**src/rtl/btn_pkg.sv**
```systemverilog
`timescale 1ns/1ps
// Shared definitions for the push-button debouncer: repeat FSM encoding,
// board channel indices and a counter-width helper.
package btn_pkg;

    typedef enum logic [1:0] {
        IDLE   = 2'd0,
        DELAY  = 2'd1,
        REPEAT = 2'd2
    } rpt_state_e;

    localparam int BTN_UP     = 0;
    localparam int BTN_DOWN   = 1;
    localparam int BTN_LEFT   = 2;
    localparam int BTN_RIGHT  = 3;
    localparam int BTN_CENTER = 4;

    // Bits needed to hold values 0..n-1, never less than one bit.
    function automatic int cnt_width(input int n);
        return (n <= 2) ? 1 : $clog2(n);
    endfunction

endpackage

```
**src/rtl/btn_debounce_chan.sv**
```systemverilog
`timescale 1ns/1ps
// One button channel: 2-flop synchroniser, stable-count filter, registered
// press/release pulses and the hold-to-repeat FSM.
module btn_debounce_chan
    import btn_pkg::*;
#(
    parameter int STABLE_CYCLES = 5,
    parameter bit REPEAT_EN     = 1'b1,
    parameter int REPEAT_DELAY  = 50_000_000,
    parameter int REPEAT_PERIOD = 10_000_000
) (
    input  logic clk,
    input  logic rst_n,
    input  logic btn_i,
    output logic level_o,
    output logic press_o,
    output logic release_o,
    output logic press_next_o
);

    localparam int SW = cnt_width(STABLE_CYCLES + 1);
    localparam int RW = cnt_width((REPEAT_DELAY > REPEAT_PERIOD) ? REPEAT_DELAY : REPEAT_PERIOD);
    localparam logic [SW-1:0] STABLE_LAST = SW'(STABLE_CYCLES - 1);
    localparam logic [RW-1:0] DELAY_LAST  = RW'(REPEAT_DELAY - 1);
    localparam logic [RW-1:0] PERIOD_LAST = RW'(REPEAT_PERIOD - 1);

    logic          s1_q, s1_d, s2_q, s2_d;
    logic          level_q, level_d;
    logic          press_q, press_d, release_q, release_d;
    logic [SW-1:0] cnt_q, cnt_d;
    logic [RW-1:0] rcnt_q, rcnt_d;
    rpt_state_e    state_q, state_d;
    logic          rise, fall, rpt_pulse;

    // The count reaching STABLE_CYCLES is the toggle itself, so cnt never holds it.
    always_comb begin
        s1_d    = btn_i;
        s2_d    = s1_q;
        cnt_d   = '0;
        level_d = level_q;
        rise    = 1'b0;
        fall    = 1'b0;
        if (s2_q != level_q) begin
            if (cnt_q == STABLE_LAST) begin
                level_d = ~level_q;
                rise    = ~level_q;
                fall    = level_q;
            end else begin
                cnt_d = cnt_q + SW'(1);
            end
        end
    end

    always_comb begin
        state_d   = state_q;
        rcnt_d    = rcnt_q;
        rpt_pulse = 1'b0;
        case (state_q)
            IDLE: begin
                if (rise && REPEAT_EN) begin
                    state_d = DELAY;
                    rcnt_d  = '0;
                end
            end
            DELAY: begin
                if (rcnt_q == DELAY_LAST) begin
                    rpt_pulse = 1'b1;
                    rcnt_d    = '0;
                    state_d   = REPEAT;
                end else begin
                    rcnt_d = rcnt_q + RW'(1);
                end
            end
            REPEAT: begin
                if (rcnt_q == PERIOD_LAST) begin
                    rpt_pulse = 1'b1;
                    rcnt_d    = '0;
                end else begin
                    rcnt_d = rcnt_q + RW'(1);
                end
            end
            default: state_d = IDLE;
        endcase
        // A release always wins over a repeat due on the same edge.
        if (fall) begin
            state_d   = IDLE;
            rcnt_d    = '0;
            rpt_pulse = 1'b0;
        end
        press_d   = rise | rpt_pulse;
        release_d = fall;
    end

    always_ff @(posedge clk or negedge rst_n) begin
        if (!rst_n) begin
            s1_q      <= 1'b0;
            s2_q      <= 1'b0;
            cnt_q     <= '0;
            level_q   <= 1'b0;
            press_q   <= 1'b0;
            release_q <= 1'b0;
            rcnt_q    <= '0;
            state_q   <= IDLE;
        end else begin
            s1_q      <= s1_d;
            s2_q      <= s2_d;
            cnt_q     <= cnt_d;
            level_q   <= level_d;
            press_q   <= press_d;
            release_q <= release_d;
            rcnt_q    <= rcnt_d;
            state_q   <= state_d;
        end
    end

    assign level_o      = level_q;
    assign press_o      = press_q;
    assign release_o    = release_q;
    assign press_next_o = press_d;

endmodule

```
**src/rtl/btn_debounce_multi.sv**
```systemverilog
`timescale 1ns/1ps
// Multi-channel button debouncer for the board push-buttons. The release
// output is called release_pulse because "release" is a reserved word.
module btn_debounce_multi
    import btn_pkg::*;
#(
    parameter int N_BTN         = 5,
    parameter int STABLE_CYCLES = 5,
    parameter bit REPEAT_EN     = 1'b1,
    parameter int REPEAT_DELAY  = 50_000_000,
    parameter int REPEAT_PERIOD = 10_000_000
) (
    input  logic             clk,
    input  logic             rst_n,
    input  logic [N_BTN-1:0] btn,
    output logic [N_BTN-1:0] level,
    output logic [N_BTN-1:0] press,
    output logic [N_BTN-1:0] release_pulse,
    output logic             any_press
);

    logic [N_BTN-1:0] press_next;
    logic             any_press_q, any_press_d;

    for (genvar i = 0; i < N_BTN; i++) begin : g_chan
        btn_debounce_chan #(
            .STABLE_CYCLES(STABLE_CYCLES),
            .REPEAT_EN    (REPEAT_EN),
            .REPEAT_DELAY (REPEAT_DELAY),
            .REPEAT_PERIOD(REPEAT_PERIOD)
        ) u_chan (
            .clk         (clk),
            .rst_n       (rst_n),
            .btn_i       (btn[i]),
            .level_o     (level[i]),
            .press_o     (press[i]),
            .release_o   (release_pulse[i]),
            .press_next_o(press_next[i])
        );
    end

    // Registered from the per-channel next-press terms so it lines up with press.
    always_comb begin
        any_press_d = |press_next;
    end

    always_ff @(posedge clk or negedge rst_n) begin
        if (!rst_n) begin
            any_press_q <= 1'b0;
        end else begin
            any_press_q <= any_press_d;
        end
    end

    assign any_press = any_press_q;

endmodule

```
**config.mk**
```make
export PLATFORM = ihp-sg13g2
export DESIGN_NAME = btn_debounce_multi
export DESIGN_NICKNAME = d
export VERILOG_FILES = /design/src/rtl/btn_pkg.sv /design/src/rtl/btn_debounce_chan.sv /design/src/rtl/btn_debounce_multi.sv
export SDC_FILE = /design/constraint.sdc
export NUM_CORES = 1
export LEC_CHECK = 0
export BUFFER_PORTS_ARGS = -buffer_cell sg13g2_buf_2
export CORE_UTILIZATION = 45
export CTS_BUF_LIST = sg13g2_buf_16
export DETAILED_ROUTE_END_ITERATION = 12
export SETUP_SLACK_MARGIN = 0.02
export SLEW_MARGIN = 10
export SYNTH_ARGS = -nofsm -noshare
export SYNTH_HDL_FRONTEND = slang
export SYNTH_SLANG_ARGS = --single-unit
```
**constraint.sdc**
```tcl
create_clock -name clk -period 1.5 [get_ports clk]
set_input_delay 0.15 -clock clk [delete_from_list [all_inputs] [get_ports clk]]
set_output_delay 0.15 -clock clk [all_outputs]
set_load 0.01 [all_outputs]
```
-- Yosys cells after proc, flatten, opt, wreduce, memory -nomap -nowiden
Index checks and enable logic that the tools add are counted.
- bits in read-only memories: 0
- flip-flop bits (word level): 181
- latch bits: 0
- bits in writable memories: 0
- bits of input ports: 7
- logic and storage cells: 227
- memories kept: 0
- output and inout port bits: 16
- reductions and logical operators: 26
- mux-type cells: 95
- multipliers: 0
- bitwise gates (word level): 10
- shift-type cells: 0
- add/sub/neg operators: 10
- eq/ne operators: 45
- $lt $le $gt $ge: 0
- divide/modulo/power cells: 0
- operators with widths (cell ; number):
    two-way mux 26 bit ; 20
    case mux 26 bit (3 select lines) ; 5
    adder 26 x 1 -> 26 bit, second input constant ; 5
    equality test 26 x 24 -> 1 bit, second input constant ; 5
    equality test 26 bit, second input constant ; 5
    two-way mux 1 bit ; 35
    two-way mux 2 bit ; 15
    two-way mux 3 bit ; 10
    inequality test 3 x 1 -> 1 bit, second input constant ; 10
    case mux 2 bit (3 select lines) ; 5
    AND reduction 2 bit ; 10
    nonzero test 4 bit ; 5
    adder 3 x 1 -> 3 bit, second input constant ; 5
    equality test 3 bit, second input constant ; 5
    AND reduction 3 bit ; 5
    equality test 2 x 1 -> 1 bit, second input constant ; 5
    equality test 2 bit, second input constant ; 5
    zero test 2 bit ; 5
    inequality test 2 x 1 -> 1 bit, second input constant ; 5
    case mux 1 bit (2 select lines) ; 5
    inequality test 1 bit ; 5
    inverter 1 bit ; 5
    bitwise OR 1 bit ; 5
    OR reduction 5 bit ; 1

-- Depth between registers and ports, before layout
Gate-level depths: netlist (run 1).
- depth after elaboration: 6
- depth in mapped cells: 10
- gate-level depth less buffers: 7

-- Hierarchy
From an unflattened synthesis (run 1), not the netlist that was laid out.
- cell total of the unflattened synthesis: 1173
- area total of the unflattened synthesis: 18638.6 µm²
- by module, submodules not included (module ; times used ; area each (µm²) ; cells an instance ; seq. area each (µm²)):
    btn_debounce_chan at g_chan[1].u_chan ... ; 3 ; 3764.7 ; 239 ; 1763.6
    btn_debounce_chan at g_chan[0].u_chan ; 1 ; 3650.5 ; 221 ; 1763.6
    btn_debounce_chan at g_chan[4].u_chan ; 1 ; 3608.6 ; 232 ; 1763.6
    btn_debounce_multi ; 1 ; 85.3 ; 3 ; 49.0

-- Worst setup path before layout (run 1)
Ideal clock, no wire load.
- path kind: flip-flop to flip-flop
- start point: register g_chan[3].u_chan.rcnt_q[2]
- end point: register g_chan[3].u_chan.rcnt_q[23]
- buffers on the path: 3
- data required time: 1.381 ns
- data arrival time: 1.297 ns
- cell stages (with the launch flop): 10
- clock period less this slack: 1.417 ns
- setup slack: 0.083 ns
- path through: dfrbpq_1 -> and4_1 -> buf_4 -> nand4_1 -> or4_1 -> buf_4 -> a221oi_1 -> and2_1 -> buf_8 -> nor2_2
- longest elaborated chain between the ends: 4
- elaborated cells between the ends (all ways): 7
- classes of those cells: add/sub (1); eq/ne (2); mux (4)
- RTL lines (item ; RTL line ; source):
    from (decl) ; btn_debounce_chan.sv:31 ; logic [RW-1:0] rcnt_q, rcnt_d;
    from (signal assigned) ; btn_debounce_chan.sv:111 ; rcnt_q <= rcnt_d;
    adder 26 x 1 -> 26 bit, or another cell as far along ; btn_debounce_chan.sv:71, btn_debounce_chan.sv:79 ;
    two-way mux 26 bit, on equally long branches ; btn_debounce_chan.sv:75, btn_debounce_chan.sv:66 ;
    case mux 26 bit (3 select lines) * ; btn_debounce_chan.sv:58 ; case (state_q)
    two-way mux 26 bit * ; btn_debounce_chan.sv:85 ; if (fall) begin
Every way passes the cells marked *; elsewhere a longest branch is shown, timed or not.
A chain may end at the register's enable or synchronous reset.

-- Worst setup path in the final report (run 1)
- start point: register g_chan[4].u_chan.rcnt_q[0]
- end point: register g_chan[4].u_chan.rcnt_q[19]
- longest elaborated chain between the ends: 4
- elaborated cells between the ends (all ways): 7
- classes of those cells: add/sub (1); eq/ne (2); mux (4)
- RTL lines (item ; RTL line):
    from (decl) ; btn_debounce_chan.sv:31
    from (signal assigned) ; btn_debounce_chan.sv:111
    adder 26 x 1 -> 26 bit, or another cell as far along ; btn_debounce_chan.sv:71, btn_debounce_chan.sv:79
    two-way mux 26 bit, on equally long branches ; btn_debounce_chan.sv:75, btn_debounce_chan.sv:66
    case mux 26 bit (3 select lines) * ; btn_debounce_chan.sv:58
    two-way mux 26 bit * ; btn_debounce_chan.sv:85
Marked as above.

==> results of run 1 <==
-- sequential cells by signal (all words and copies together), names as in the netlist --
signal	count
g_chan.u_chan.cnt_q	15
g_chan.u_chan.s2_q	5
g_chan.u_chan.rcnt_q	130
g_chan.u_chan.level_o	5
g_chan.u_chan.release_o	5
any_press	1
g_chan.u_chan.state_q	10
g_chan.u_chan.press_o	5
g_chan.u_chan.s1_q	5
-- synth_stat cells (all sizes together) --
library cell	n	area, um^2
o21ai	94	853
a21o	18	229
inv	56	319
and4	19	278
mux2	4	72.6
a22oi	9	97.6
nand2	88	639
a221oi	3	43.5
nor2b	21	191
or4	7	102
buf	112	1110
nand3b	9	114
a21oi	53	486
or2	13	118
xnor2	61	885
nor3	56	537
nor2	124	922
nand4	48	523
and2	41	372
nand2b	27	256
nor4	42	523
nand3	52	472
and3	7	88.9
dfrbpq	181	8870
xor2	28	406
or3	17	216
-- routing by layer --
metal | vias to the layer above | wire [um] | track usage | part of all wire
Metal5 | - | 0 | 0 | 0
Metal3 | 123 | 13700 | 0.115 | 0.44
Metal4 | 0 | 498 | 0 | 0.016
Metal1 | 4468 | - | - | -
Metal2 | 3817 | 16700 | 0.178 | 0.54
-- kinds of logic after synthesis --
| kind of cell | Yosys count | synth area share |
|---|---|---|
| AND/OR/NAND/NOR | 571 | 0.286 |
| flip-flops | 181 | 0.474 |
| AO/OA/AOI/OAI | 177 | 0.0913 |
| buffers and inverters | 168 | 0.0766 |
| XOR/XNOR | 89 | 0.0690 |
| multiplexers | 4 | 0.00388 |
-- power breakdown --
part | total, mW | switching (mW) | internal (mW)
clock | 6.58 | 1.83 | 4.75
combinational | 2.21 | 1.27 | 0.936
sequential | 7.79 | 0.398 | 7.39
-- critical path: stages (launching register included) --
cell and delay (ns):
dfrbpq_2 0.20, nand3_1 0.11, nor4_2 0.22, buf_1 0.13, nand4_1 0.12, a22oi_1 0.14
buf_4 0.16, o21ai_1 0.07, a21o_1 0.12
-- layout by cell type, fill, tap and decap left out, types with 9 or more instances in the layout --
cell	instances
a21o_1	18
a21oi_1	51
a22oi_1	9
and2_1	39
and4_1	17
buf_1	129
buf_16	50
buf_2	48
dfrbpq_1	174
inv_1	65
nand2_1	88
nand2b_1	24
nand3_1	52
nand3b_1	9
nand4_1	48
nor2_1	117
nor2b_1	21
nor3_1	52
nor4_1	32
nor4_2	10
o21ai_1	94
or2_1	13
or3_1	16
xnor2_1	61
xor2_1	28
-- cell type report --
cell class                      instances  area (um^2)
Clock inverter                         11         59.9
Multi-Input combinational cell        841         8490
Clock buffer                           49         2220
Inverter                               56          319
Fill cell                            2261        19200
Timing Repair Buffer                  190         1630
Sequential cell                       181         8880
-- what timing repair did --
action | 4_1_cts | 5_1_grt
pin swaps | 1 | 22
gates resized for setup | 0 | 27
hold buffers | 5 | 0
setup buffers | 2 | 26
endpoints found under the setup margin | 1 | 58
endpoints found under the hold margin | 5 | 0
-- path summary, 6_finish.rpt --
kind | cells after the start | end | slack, ns
min in group clk | 0 | g_chan[0].u_chan.s2_q$_DFF_PN0_ | 0.19
max | 8 | g_chan[4].u_chan.rcnt_q[19]$_DFFE_PN0P_ | 0.10
min | 1 | g_chan[2].u_chan.rcnt_q[16]$_DFFE_PN0P_ | 0.16
max in group asynchronous | 3 | g_chan[3].u_chan.rcnt_q[12]$_DFFE_PN0P_ | 0.84
max reg2reg | 8 | g_chan[4].u_chan.rcnt_q[19]$_DFFE_PN0P_ | 0.10
min reg2reg | 0 | g_chan[0].u_chan.s2_q$_DFF_PN0_ | 0.19
==> results.sh, run 1 <==
export IMPL_status="finished with violations"
export IMPL_violations="fanout limit"
export IMPL_worst_pin_slew_ns=0.408
export IMPL_wl_per_cell_um=23.3
export IMPL_grt_pass1_wl_um=50500
export IMPL_finalCoreUtilization=0.530
export IMPL_period_share=0.931
export IMPL_grt_total_usage=0.0717
export IMPL_ant_nets=0
export IMPL_cts_tree="built"
export IMPL_drive_gt1_frac=0.110
export IMPL_antenna_found_initial=0
export IMPL_syn_avg_cell_area_um2=15.7
export IMPL_total_power_mw=16.6
export IMPL_dieArea_um2=57100
export IMPL_ys_seq_area_frac=0.474
export IMPL_die_y_um=239
export IMPL_place_area_um2=18900
export IMPL_ctsHtreeMaxLevel=5
export IMPL_drtIter0Drc=420
export IMPL_cp_arrival_ns=1.56
export IMPL_period_needed_ns=1.40
export IMPL_clkTransAtPathRegs_ns=0.02
export IMPL_timing_hold_violations_final=0
export IMPL_grt_ovfl_total=0
export IMPL_fin_worst_skew_ns=0.00871
export IMPL_relSlewSlack=0.837
export IMPL_final_cell_area_um2=21600
export IMPL_area_delta_synth_final_pct=15.4
export IMPL_antenna_cells=0
export IMPL_criticalPathCategory="reg -> reg"
export IMPL_fanout_violations=1
export IMPL_fin_tns_setup_ns=0
export IMPL_whs_ns=0.162
export IMPL_max_freq_ghz=0.716
export IMPL_place_inst=1235
export IMPL_yosys_cell_types_count=39
export IMPL_io_pins=23
export IMPL_finalWirelength_um=30900
export IMPL_vias=8408
export IMPL_yosysWarningCount=1
export IMPL_worstSetupStartpointType="flip-flop"
export IMPL_port_buffers=22
export IMPL_cts_sinks=181
export IMPL_hold_path_class="in -> async"
export IMPL_drv_cap=0
export IMPL_cp_end_kind="flip-flop"
export IMPL_grt_pass1_vias=8407
export IMPL_gp_congestion=0.452
export IMPL_p_leak_nw=1330
export IMPL_syn_inst=1190
export IMPL_startpoint="g_chan[4].u_chan.rcnt_q[0]$_DFFE_PN0P_"
export IMPL_r2r_start="g_chan[4].u_chan.rcnt_q[0]$_DFFE_PN0P_"
export IMPL_root_buffer="buf_16"
export IMPL_drc=0
export IMPL_cp_required_ns=1.67
export IMPL_place_ws_ns=0.0396
export IMPL_rsz0062_at_grt="true"
export IMPL_instances_no_fill=1328
export IMPL_grt_max_degree=17
export IMPL_core_area_um2=40800
export IMPL_cts_max_path_buffers=3
export IMPL_power_density_nw_per_um2=767
export IMPL_start_util=0.459
export IMPL_tapcell_inserted=0
export IMPL_setup_viol=0
export IMPL_synth_seq_cells=181
export IMPL_first_pass_iters=4
export IMPL_dp_hpwl_um=22200
export IMPL_cts_buffers=49
export IMPL_vias_per_cell=6.33
export IMPL_cp_max_fo=8
export IMPL_syn_area_um2=18700
export IMPL_final_nets=1326
export IMPL_rows=53
export IMPL_dieWidth_um=239
export IMPL_slew_viol_final=0
export IMPL_irDropWorstVdd_v=0.0102
export IMPL_worstSkewPairLatency_ns=0.29
export IMPL_layout_setup_ws_ns=0.104
export IMPL_syn_nets=1197
Note: power is estimated with default switching activity, not from simulation.
==> inputs of run 2 (changes only) <==
- CORE_ASPECT_RATIO: not set -> 0.9
==> results.sh, run 2 (synthesis gave the netlist of run 1 again) <==
export IMPL_slew_viol_final=0
export IMPL_instances_no_fill=1319
export IMPL_layout_common_cells="176 x dfrbpq_1, 126 x buf_1, 117 x nor2_1"
export IMPL_relSlewSlack=0.830
export IMPL_rsz0062_at_grt="true"
export IMPL_dieWidth_um=250
export IMPL_period_share=0.952
export IMPL_vias_per_cell=6.33
export IMPL_ctsHtreeMaxLevel=5
export IMPL_hold_path_class="in -> async"
export IMPL_first_pass_iters=5
export IMPL_criticalPathCategory="reg -> reg"
export IMPL_io_pins=23
export IMPL_rows=50
export IMPL_cts_sinks=181
export IMPL_drive_gt1_frac=0.110
export IMPL_setup_viol=0
export IMPL_drv_cap=0
export IMPL_port_buffers=22
export IMPL_grt_ovfl_total=0
export IMPL_metal2_length_um=15900
export IMPL_p_leak_nw=1320
export IMPL_worstSkewPairLatency_ns=0.29
export IMPL_drtIter0Drc=475
export IMPL_irDropWorstVdd_v=0.0265
export IMPL_area_delta_synth_final_pct=15.1
export IMPL_largest_reg_flops=130
export IMPL_grt_total_usage=0.0721
export IMPL_place_area_um2=18800
export IMPL_reg2reg_depth=7
export IMPL_ant_nets=0
export IMPL_final_nets=1317
export IMPL_drc=0
export IMPL_cp_end_kind="flip-flop"
export IMPL_clkTransAtPathRegs_ns=0.02
export IMPL_r2r_slack_ns=0.07
export IMPL_gp_congestion=0.457
export IMPL_final_cell_area_um2=21600
export IMPL_cp_required_ns=1.67
export IMPL_start_util=0.462
export IMPL_cts_buffers=49
export IMPL_worstReg2RegEnd="g_chan[3].u_chan.rcnt_q[21]$_DFFE_PN0P_"
export IMPL_max_freq_ghz=0.700
export IMPL_dp_hpwl_um=22300
export IMPL_violations="fanout limit"
export IMPL_tapcell_inserted=0
export IMPL_regMostFlops="g_chan.u_chan.rcnt_q"
export IMPL_wl_metal4_um=589
export IMPL_cts_tree="built"
export IMPL_status="finished with violations"
export IMPL_cp_arrival_ns=1.60
export IMPL_place_ws_ns=0.00450
export IMPL_period_needed_ns=1.43
export IMPL_grt_pass1_vias=8490
export IMPL_antenna_found_initial=0
export IMPL_cp_max_fo=5
export IMPL_finalCoreUtilization=0.532
export IMPL_wl_per_cell_um=23.4
export IMPL_power_density_nw_per_um2=770
export IMPL_layout_setup_ws_ns=0.0721
export IMPL_grt_max_degree=17
export IMPL_fin_tns_setup_ns=0
export IMPL_worst_pin_slew_ns=0.426
export IMPL_core_area_um2=40600
export IMPL_finalWirelength_um=30800
export IMPL_fin_worst_skew_ns=0.00681
export IMPL_layout_commonest_cell="dfrbpq_1"
export IMPL_r2r_start="g_chan[3].u_chan.rcnt_q[2]$_DFFE_PN0P_"
export IMPL_antenna_cells=0
export IMPL_place_inst=1225
export IMPL_total_power_mw=16.6
export IMPL_vias=8351
export IMPL_largestRegisters="g_chan.u_chan.rcnt_q x130, g_chan.u_chan.cnt_q x15, g_chan.u_chan.state_q x10"
export IMPL_cts_max_path_buffers=3
export IMPL_grt_pass1_wl_um=50500
export IMPL_timing_hold_violations_final=0
export IMPL_dieArea_um2=57100
export IMPL_root_buffer="buf_16"
export IMPL_worstSetupStartpointType="flip-flop"
export IMPL_wl_metal3_um=14300
export IMPL_die_y_um=229
export IMPL_fanout_violations=1
export IMPL_whs_ns=0.134
==> run 2: final cells by class <==
cell class              instances  area, um^2
fillers                      2229       19000
clock buffers                  49        2220
flip-flops and latches        181        8880
multi-input cells             841        8530
inverters                      56         319
repair buffers                181        1550
clock inverters                11        59.9
==> run 2: what timing repair did <==
action,4_1_cts,5_1_grt
setup buffers,0,29
pin swaps,0,19
endpoints found under the hold margin,5,0
resized for setup,1,32
setup endpoints to repair,3,76
hold buffers,5,0
==> run 2: report_power, final <==
group          switching, mW  total [mW]  internal [mW]
clock                   1.83        6.58           4.75
combinational           1.26        2.23          0.968
sequential             0.393        7.78           7.38
==> run 2: how the worst max path moves through the flow <==
stage | start | end | slack, ns | cells past startpoint
2_1_floorplan | g_chan[3].u_chan.rcnt_q[2]$_DFFE_PN0P_ | g_chan[3].u_chan.rcnt_q[23]$_DFFE_PN0P_ | 0.08 | 9
3_5_place_dp | g_chan[4].u_chan.rcnt_q[13]$_DFFE_PN0P_ | g_chan[4].u_chan.rcnt_q[22]$_DFFE_PN0P_ | 0.005 | 6
3_3_place_gp | g_chan[4].u_chan.rcnt_q[13]$_DFFE_PN0P_ | g_chan[4].u_chan.rcnt_q[21]$_DFFE_PN0P_ | 0.05 | 6
6_report | g_chan[3].u_chan.rcnt_q[2]$_DFFE_PN0P_ | g_chan[3].u_chan.rcnt_q[21]$_DFFE_PN0P_ | 0.07 | 7
4_1_cts | g_chan[4].u_chan.rcnt_q[9]$_DFFE_PN0P_ | g_chan[4].u_chan.rcnt_q[16]$_DFFE_PN0P_ | 0.02 | 7
5_1_grt | g_chan[4].u_chan.rcnt_q[9]$_DFFE_PN0P_ | g_chan[4].u_chan.rcnt_q[16]$_DFFE_PN0P_ | -0.01 | 8
==> run 2: routing by layer <==
layer | part of all wire | vias up | track usage
Metal2 | 0.52 | 3778 | 0.168
Metal4 | 0.019 | 0 | 0.0000764
Metal5 | 0 | - | 0
Metal3 | 0.46 | 137 | 0.124
Metal1 | - | 4436 | -
==> run 2: critical path, stage by stage (launching register included) <==
cell	delay, ns
dfrbpq_1	0.21
and4_1	0.18
nand4_1	0.14
or4_1	0.25
buf_1	0.12
o21ai_1	0.16
a21oi_2	0.15
and2_1	0.10
==> inputs of run 3 (changes only) <==
- CORE_UTILIZATION: 45 -> 39
- SYNTH_HIERARCHICAL: not set -> 1
==> results.sh, run 3 <==
export IMPL_status="finished with violations"
export IMPL_violations="fanout limit"
export IMPL_final_nets=1450
export IMPL_cp_arrival_ns=1.63
export IMPL_whs_ns=0.190
export IMPL_worst_pin_slew_ns=0.265
export IMPL_die_y_um=242
export IMPL_gp_congestion=0.469
export IMPL_dieArea_um2=64300
export IMPL_finalCoreUtilization=0.489
export IMPL_area_delta_synth_final_pct=23.1
export IMPL_layout_commonest_cell="buf_1"
export IMPL_yosysWarningCount=8
export IMPL_syn_area_um2=18600
export IMPL_ctsHtreeMaxLevel=5
export IMPL_min_to="g_chan[4].u_chan/s2_q$_DFF_PN0_"
export IMPL_cts_max_path_buffers=3
export IMPL_root_buffer="buf_16"
export IMPL_wl_metal4_um=1020
export IMPL_cp_top_family="simple AND/OR/NAND/NOR gates"
export IMPL_antenna_found_initial=0
export IMPL_largestRegisters="g_chan.u_chan/rcnt_q x130, g_chan.u_chan/cnt_q x15, g_chan.u_chan/state_q x10"
export IMPL_wl_metal3_um=15800
export IMPL_power_density_nw_per_um2=693
export IMPL_largest_reg_flops=130
export IMPL_p_leak_nw=1640
export IMPL_r2r_slack_ns=0.04
export IMPL_dieWidth_um=265
export IMPL_layout_setup_ws_ns=0.0443
export IMPL_setup_viol=0
export IMPL_cts_sinks=181
export IMPL_drtIter0Drc=553
export IMPL_slew_viol_final=0
export IMPL_yosys_cell_types_count=34
export IMPL_crit_chain="nor2b_1 -> nand4_1 -> buf_2 -> or4_1 -> a22oi_1 -> buf_4 -> o21ai_1 -> a21o_1"
export IMPL_clkTransAtPathRegs_ns=0.02
export IMPL_synth_seq_cells=181
export IMPL_fin_worst_skew_ns=0.0107
export IMPL_fin_tns_setup_ns=0
export IMPL_drc=0
export IMPL_rsz0062_at_grt="true"
export IMPL_r2r_start="g_chan[3].u_chan/rcnt_q[19]$_DFFE_PN0P_"
export IMPL_fanout_violations=1
export IMPL_total_power_mw=15.9
export IMPL_slowest_stage="or4_1"
export IMPL_worstSetupStartpointType="flip-flop"
export IMPL_criticalPathCategory="reg -> reg"
export IMPL_place_ws_ns=0.00801
export IMPL_ant_nets=0
export IMPL_period_share=0.970
export IMPL_grt_ovfl_total=0
export IMPL_regMostFlops="g_chan.u_chan/rcnt_q"
export IMPL_cp_end_kind="flip-flop"
export IMPL_rows=54
export IMPL_drive_gt1_frac=0.143
export IMPL_max_freq_ghz=0.687
export IMPL_netlist_top_cells_count="181 x dfrbpq_1, 131 x o21ai_1, 98 x nand2_1, 83 x a21oi_1, 75 x nor2_1"
export IMPL_fillerInstances=2696
export IMPL_dp_hpwl_um=25700
export IMPL_syn_nets=1180
export IMPL_cp_max_fo=8
export IMPL_drv_cap=0
export IMPL_tapcell_inserted=0
export IMPL_timing_hold_violations_final=0
export IMPL_highest_layer="Metal5"
export IMPL_multi_input_area_um2=9340
export IMPL_hold_depth=0
export IMPL_ys_flop_type="dfrbpq_1"
export IMPL_seqCellArea_um2=8950
export IMPL_relSlewSlack=0.894
export IMPL_crit_path_max_incr_delay_ns=0.24
export IMPL_grt_pass1_wl_um=57100
export IMPL_start_util=0.397
export IMPL_period_needed_ns=1.46
export IMPL_cp_required_ns=1.67
export IMPL_cts_buffers=49
export IMPL_port_buffers=22
export IMPL_syn_avg_cell_area_um2=15.9
export IMPL_reg2reg_depth=8
export IMPL_grt_pass1_vias=9423
export IMPL_first_pass_iters=4
export IMPL_layout_common_cells="196 x buf_1, 136 x dfrbpq_1, 131 x o21ai_1"
export IMPL_cts_tree="built"
export IMPL_min_delay_start="g_chan[4].u_chan/s1_q$_DFF_PN0_"
export IMPL_synth_top_area_cell="dfrbpq_1"
export IMPL_vias_per_cell=6.65
export IMPL_core_area_um2=46900
export IMPL_io_pins=23
export IMPL_grt_max_degree=17
export IMPL_ys_seq_area_frac=0.476
export IMPL_synth_most_common_cell="dfrbpq_1"
export IMPL_vias=9662
export IMPL_grt_total_usage=0.0715
export IMPL_antenna_cells=0
export IMPL_metal2_length_um=19000
export IMPL_synth_top_area_share=0.476
export IMPL_hold_path_class="reg -> reg"
export IMPL_syn_inst=1173
export IMPL_worstSkewPairLatency_ns=0.29
export IMPL_irDropWorstVdd_v=0.00634
export IMPL_critPathBufInv=2
export IMPL_synthTopCellsByArea="dfrbpq_1 48%, o21ai_1 6.4%, a21oi_1 4.0%"
export IMPL_worstReg2RegEnd="g_chan[3].u_chan/rcnt_q[20]$_DFFE_PN0P_"
export IMPL_finalWirelength_um=35800
export IMPL_wl_per_cell_um=24.7
[run 3: cell types whose count changed in the layout (fill, tap and decap cells not counted), sizes merged, moves of 11 or more]
cell and delta:
inv -13, and2 -11, a21o +34, nor4 +13, nand3 +11, mux2 +11
or4 +17, buf +79, or2 +12, o21ai +37, nor2 -49, xnor2 -42
xor2 -21, a21oi +30
[run 3: power by group]
part	switching, mW	total, mW	internal, mW
clock	1.83	6.58	4.75
combinational	0.782	1.45	0.671
sequential	0.431	7.87	7.44
total	3.04	15.9	12.9
[run 3: cell families after synthesis]
group                     count (synthesis)  share of synthesized area
and+or+nand+nor                         580                      0.304
AOI/OAI and AO/OA                       287                      0.152
buffers and inverters                    84                     0.0333
xor gates and xnor gates                 26                     0.0202
muxes                                    15                     0.0146
DFF                                     181                      0.476
[run 3: routing by layer]
metal | track usage | vias up
Metal1 | - | 4981
Metal5 | 0 | -
Metal3 | 0.118 | 231
Metal2 | 0.173 | 4448
Metal4 | 0 | 2
[run 3: how the worst max path moves through the flow]
stage | end | slack, ns | start | cells after the start
after global routing | g_chan[4].u_chan/rcnt_q[21]$_DFFE_PN0P_ | -0.06 | g_chan[4].u_chan/rcnt_q[5]$_DFFE_PN0P_ | 8
after global placement | g_chan[3].u_chan/rcnt_q[20]$_DFFE_PN0P_ | 0.02 | g_chan[3].u_chan/rcnt_q[4]$_DFFE_PN0P_ | 7
after floorplan | g_chan[1].u_chan/rcnt_q[23]$_DFFE_PN0P_ | 0.09 | g_chan[1].u_chan/rcnt_q[1]$_DFFE_PN0P_ | 6
after CTS | g_chan[4].u_chan/rcnt_q[23]$_DFFE_PN0P_ | 0.02 | g_chan[4].u_chan/rcnt_q[1]$_DFFE_PN0P_ | 7
final | g_chan[3].u_chan/rcnt_q[20]$_DFFE_PN0P_ | 0.04 | g_chan[3].u_chan/rcnt_q[19]$_DFFE_PN0P_ | 8
after detailed placement | g_chan[4].u_chan/rcnt_q[12]$_DFFE_PN0P_ | 0.008 | g_chan[4].u_chan/rcnt_q[13]$_DFFE_PN0P_ | 7
[run 3: cell type report]
type / instances / share of cell area
multi-input combinational: 908 / 0.407
sequential: 181 / 0.390
clock buffer: 49 / 0.0969
timing repair buffer: 260 / 0.0929
inverter: 43 / 0.0103
clock inverter: 11 / 0.00261
[run 3: repair_timing]
item / in CTS / in global routing
hold buffers: 5 / 0
pin swaps: 3 / 48
gates cloned: 0 / 0
hold endpoints to repair: 5 / 0
resized for setup: 6 / 83
setup buffers: 1 / 55
setup endpoints to repair: 9 / 97
[run 3: metrics by stage]
| stage | std cells | cell area (um^2) |
|---|---|---|
| after detailed placement | 1331 | 19800 |
| after global routing | 1452 | 22900 |
| final | 1452 | 22900 |
| after CTS | 1397 | 22200 |
| after floorplan | 1173 | 18600 |
| after global placement | 1331 | 19800 |
